[src/rtl/cheri_dmem_sram_bridge.sv]
// CHERI data-memory to single-port tagged SRAM bridge.
// Revocation-map reads take priority; data responses arrive one cycle after grant.
module cheri_dmem_sram_bridge #(
  parameter logic [31:0] MemBase  = 32'h200F_0000,
  parameter int unsigned MemWords = 16384
) (
  input  logic        clk_i,
  input  logic        rstn_i,
  input  logic        data_req_i,
  output logic        data_gnt_o,
  input  logic        data_we_i,
  input  logic        data_is_cap_i,
  input  logic [3:0]  data_be_i,
  input  logic [31:0] data_addr_i,
  input  logic [32:0] data_wdata_i,
  output logic        data_rvalid_o,
  output logic [32:0] data_rdata_o,
  output logic        data_err_o,
  input  logic        tsmap_cs_i,
  input  logic [13:0] tsmap_addr_i,
  output logic [32:0] tsmap_rdata_o,
  output logic        sram_cs_o,
  output logic        sram_we_o,
  output logic [13:0] sram_addr_o,
  output logic [3:0]  sram_be_o,
  output logic [32:0] sram_wdata_o,
  input  logic [32:0] sram_rdata_i,
  output logic [15:0] conflict_cnt_o
);

  localparam logic [32:0] LP_LO = {1'b0, MemBase};
  localparam logic [32:0] LP_HI = {1'b0, MemBase} + 33'(4 * MemWords);

  logic        w_gnt;
  logic        w_in_range;
  logic        w_cap_bad;
  logic        w_err;
  logic        w_acc;
  logic        r_rvalid;
  logic        r_err;
  logic        r_rd;
  logic        r_cap;
  logic        r_ts;
  logic [15:0] r_cnt;

  assign w_gnt      = data_req_i & ~tsmap_cs_i;
  assign w_in_range = ({1'b0, data_addr_i} >= LP_LO)
                    & ({1'b0, data_addr_i} <  LP_HI);
  assign w_cap_bad  = data_is_cap_i
                    & ((data_addr_i[1:0] != 2'b00) | (data_be_i != 4'hF));
  assign w_err      = ~w_in_range | w_cap_bad;
  assign w_acc      = w_gnt & ~w_err;

  assign data_gnt_o = w_gnt;

  // Steer the SRAM port: revocation map first, then a legal data access.
  always_comb begin
    sram_cs_o    = 1'b0;
    sram_we_o    = 1'b0;
    sram_addr_o  = '0;
    sram_be_o    = '0;
    sram_wdata_o = '0;
    unique case (1'b1)
      tsmap_cs_i: begin
        sram_cs_o   = 1'b1;
        sram_addr_o = tsmap_addr_i;
      end
      w_acc: begin
        sram_cs_o   = 1'b1;
        sram_we_o   = data_we_i;
        sram_addr_o = 14'((data_addr_i - MemBase) >> 2);
        sram_be_o   = data_be_i;
        if (data_we_i) begin
          sram_wdata_o = {data_is_cap_i & data_wdata_i[32],
                          data_wdata_i[31:0]};
        end
      end
      default: ;
    endcase
  end

  // One-stage response pipeline and saturating conflict counter.
  always_ff @(posedge clk_i or negedge rstn_i) begin
    if (!rstn_i) begin
      r_rvalid <= 1'b0;
      r_err    <= 1'b0;
      r_rd     <= 1'b0;
      r_cap    <= 1'b0;
      r_ts     <= 1'b0;
      r_cnt    <= '0;
    end else begin
      r_rvalid <= w_gnt;
      r_err    <= w_gnt & w_err;
      r_rd     <= w_acc & ~data_we_i;
      r_cap    <= data_is_cap_i;
      r_ts     <= tsmap_cs_i;
      if (data_req_i & tsmap_cs_i & (r_cnt != 16'hFFFF)) begin
        r_cnt <= r_cnt + 16'd1;
      end
    end
  end

  assign data_rvalid_o  = r_rvalid;
  assign data_err_o     = r_err;
  assign data_rdata_o   = r_rd ? {r_cap & sram_rdata_i[32],
                                  sram_rdata_i[31:0]} : '0;
  assign tsmap_rdata_o  = r_ts ? sram_rdata_i : '0;
  assign conflict_cnt_o = r_cnt;

endmodule
[config.mk]
export PLATFORM = asap7
export DESIGN_NAME = cheri_dmem_sram_bridge
export DESIGN_NICKNAME = d
export VERILOG_FILES = /design/src/rtl/cheri_dmem_sram_bridge.sv
export SDC_FILE = /design/constraint.sdc
export NUM_CORES = 1
export LEC_CHECK = 0
export ABC_AREA = 1
export BUFFER_PORTS_ARGS = -buffer_cell BUFx2_ASAP7_75t_R
export CAP_MARGIN = 20
export CORE_UTILIZATION = 38
export CORNER = BC
export DETAILED_ROUTE_END_ITERATION = 12
export HOLD_SLACK_MARGIN = 10.0
export PLACE_DENSITY = 0.89
export REMOVE_ABC_BUFFERS = 1
export SLEW_MARGIN = 10
export SYNTH_ARGS = -nofsm -noshare
export SYNTH_HDL_FRONTEND = slang
export SYNTH_SLANG_ARGS = --single-unit
[constraint.sdc]
# times in ps, capacitances in fF
create_clock -name clk_i -period 205 [get_ports clk_i]
set_clock_uncertainty 20 [all_clocks]
set_input_delay 20.5 -clock clk_i [delete_from_list [all_inputs] [get_ports clk_i]]
set_output_delay 20.5 -clock clk_i [all_outputs]
set_load 0.5 [all_outputs]
==> results.py <==
metrics = {
    "floorplan": {
        "pin_count": 260,
        "die_w_um": 12.2,
        "dieArea_um2": 149,
        "start_util_pct": 38.9,
        "row_count": 37,
        "coreArea_um2": 101,
        "die_h_um": 12.2,
    },
    "min_path": {
        "hold-path-cell-count": 5,
        "hp-class": "input port to register",
    },
    "sta": {
        "max_slew_margin_pct": 78.1,
        "post-route-min-period_ps": 211,
        "setup_viol": 8,
        "final.period_utilization_pct": 103,
        "hold_viol_final": 0,
        "slew_viol_final": 0,
        "fmax_mhz": 4750,
        "rsz0062_at_grt": "true",
        "setup_slack_ps": -5.67,
        "worstMarginPinSlew_ps": 70.0,
    },
    "critical_path": {
        "max_stage_delay_ps": 48,
        "crit_fanout": 5,
        "crit_chain": "NOR2x1 > AND3x1 > NAND2x1 > NOR2x2 > NOR2x2 > BUFx6f > BUFx6f > OAI21x1",
        "slowest_stage": "DFFASRHQNx1",
        "critPathLaunchType": "register",
        "path_depth": 8,
        "ff2ff_path_depth": 8,
        "worst-setup-path-type": "register to register",
        "cp.required_ps": 207,
        "cp_top_family": "simple AND/OR/NAND/NOR gates",
        "critical_path_arrival_ps": 212,
        "path_buf_inv": 2,
        "cp-end-kind": "register",
    },
    "synth": {
        "syn_avg_cell_area_um2": 0.104,
        "synth_flop_cell": "DFFASRHQNx1",
        "synth_area_leader_cell": "DFFASRHQNx1",
        "ys_warn_count": 1,
        "ys_ff_latch": 21,
        "ys_seq_area_share_pct": 20.2,
        "syn_inst": 378,
        "synth_area_leaders": "DFFASRHQNx1, NOR2x1, NOR3x1",
        "async_reset_ff_share_pct": 100,
        "yosysUniqueCellTypes": 22,
        "yosysMostFrequentCell": "INVx1",
        "synth_commonest_cells": "INVx1, NOR2x1, NOR3x1",
        "synth_area_um2": 39.4,
        "synth_top_area_share_pct": 20.2,
    },
    "routing": {
        "wl_per_cell_um": 1.66,
        "via_count": 4167,
        "drtPass1Iterations": 5,
        "drc": 0,
        "drtAntennaViolNets": 0,
        "wirelength_um": 1280,
        "drt_iter0_drc": 45,
        "vias_per_cell": 5.39,
    },
    "global_route": {
        "grt_pass1_vias": 4307,
        "grt.total_usage_pct": 10.1,
        "grt_pass1_wl_um": 2000,
        "grt_max_degree": 35,
        "globalRoute.totalOverflow": 0,
    },
    "clocking": {
        "h-tree-depth": 1,
        "clk_pin_slew_worst_paths_ps": 27,
        "cts_tree": "built",
        "numCtsBuffers": 3,
        "ctsRootBufferMaster": "BUFx2",
        "numClockSinks": 21,
        "clk_latency_ps": 35,
        "clockBufferDepth": 2,
    },
    "placed_design": {
        "place_area_um2": 62.7,
        "gp_congestion": 0.611,
        "io_buffers": 259,
        "dp_hpwl_um": 1110,
    },
    "cells_and_area": {
        "insertedDiodeCount": 0,
        "drive_gt1_share_pct": 50.5,
        "multi_input_area_um2": 25.4,
        "fin_util_pct": 65.1,
        "regArea_um2": 7.96,
        "syn_to_final_growth_pct": 67.3,
        "fin_area_um2": 66.0,
        "layout.nets": 822,
        "fillers": 470,
    },
    "pwr": {
        "p_sw_w": 0.000293,
        "power.share.combinational_pct": 61.1,
        "power.density_nw_per_um2": 10800,
        "peakVddDrop_uv": 5840,
        "p_int_w": 0.000419,
        "seqPwrFrac_pct": 28.6,
        "swShare_pct": 41.2,
        "p_clk_share_pct": 10.3,
        "p_leak_nw": 36.6,
    },
    "run_status": {
        "status": "finished with violations",
        "violations": "negative setup slack",
    },
    "flow_run": {
        "cap_viol_max_count": 0,
    },
}
## metrics by stage
stage          instances  setup TNS (ps)  worst slack, ps  hold slack (ps)  total power [W]
2_1_floorplan        380           -6090             -120            -16.4         0.000430
3_3_place_gp         738           -1.79            -1.79             5.87         0.000607
3_5_place_dp         738           -15.9            -5.41             5.82         0.000616
4_1_cts              769               0            0.514             10.1         0.000703
5_1_grt              773           -95.6            -11.5             13.2         0.000737
6_report             773           -32.0            -5.67             11.3         0.000712
## flip-flops by register name, summed over array words and instances, names as in the netlist
register and cells:
conflict_cnt_o 16, data_err_o 1, data_rvalid_o 1, r_cap 1
r_rd 1, r_ts 1
## power by group through the flow
stage	registers (W)	clock network [W]	logic, W
after global placement	0.000206	0	0.000401
after CTS	0.000203	0.0000734	0.000427
after detailed placement	0.000207	0	0.000409
after global routing	0.000206	0.0000765	0.000454
after floorplan	0.000218	0	0.000211
final	0.000204	0.0000735	0.000435
## layout make-up
type,count,area share (%)
Inverter,114,7.80
Clock buffer,4,0.442
Timing Repair Buffer,314,36.4
Tap cell,74,3.27
Multi-Input combinational cell,224,38.4
Tie cell,21,1.39
Timing Repair inverter,1,0.155
Sequential cell,21,12.1
## logic make-up (layout without fill, tap and decap cells)
family                 after synthesis  after routing  synth area share [%]
AND/OR/NAND/NOR                    184            184                  50.1
flip-flops                          21             21                  20.2
buffers and inverters              132            433                  16.5
AO/OA/AOI/OAI                       29             29                  8.58
other                                1             21                 0.111
XOR/XNOR                            11             11                  4.47
## tightest hold or removal path: cells and delay by family
kind,cells,cell delay (ps)
buf+inv,4,47
simple gates,1,12
## layer usage
metal | wire, µm | GRT usage (%)
M2 | 376 | 18.6
M3 | 556 | 20.0
M4 | 245 | 7.16
M5 | 102 | 4.04
M6 | 0 | 0
M7 | 0 | 0
## final timing paths
path                                           startpoint                            end  slack (ps)
setup / recovery           conflict_cnt_o[12]$_DFFE_PN0P_  conflict_cnt_o[8]$_DFFE_PN0P_          -6
hold / removal                                 data_req_i        data_rvalid_o$_DFF_PN0_          11
setup reg to reg           conflict_cnt_o[12]$_DFFE_PN0P_  conflict_cnt_o[8]$_DFFE_PN0P_          -6
hold reg to reg             conflict_cnt_o[5]$_DFFE_PN0P_  conflict_cnt_o[5]$_DFFE_PN0P_          23
max in group asynchronous                          rstn_i  conflict_cnt_o[1]$_DFFE_PN0P_         130
min in group asynchronous                          rstn_i  conflict_cnt_o[7]$_DFFE_PN0P_          17
## what timing repair did
item	4_1_cts	5_1_grt
cloned	0	1
hold buffers	19	1
endpoints found under the setup margin	8	10
hold endpoints to repair	27	1
pin swaps	4	5
gates resized for setup	2	7
setup buffers	8	2
## placed cells by master, fill, tap and decap left out
cell type    synthesis  layout
AND2x2               5       5
AND3x1               5       5
AND4x1               4       4
AO21x1               2       2
AOI211x1             1       1
AOI21x1              3       3
BUFx12f              0       1
BUFx2               14     283
BUFx3                4      26
BUFx6f               0       8
DFFASRHQNx1         21      21
INVx1              109     109
INVx2                4       4
INVx5                0       1
INVx8                1       1
NAND2x1             36      35
NAND2x2              3       4
NAND3x1              5       4
NAND3x2              0       1
NOR2x1              82      80
NOR2x2               5       7
NOR3x1              38      37
NOR3x2               0       1
OAI21x1             23      23
OR4x1                1       1
TIEHIx1              1      21
XOR2x2              11      11
No activity file was read; power rests on OpenSTA's default activity.
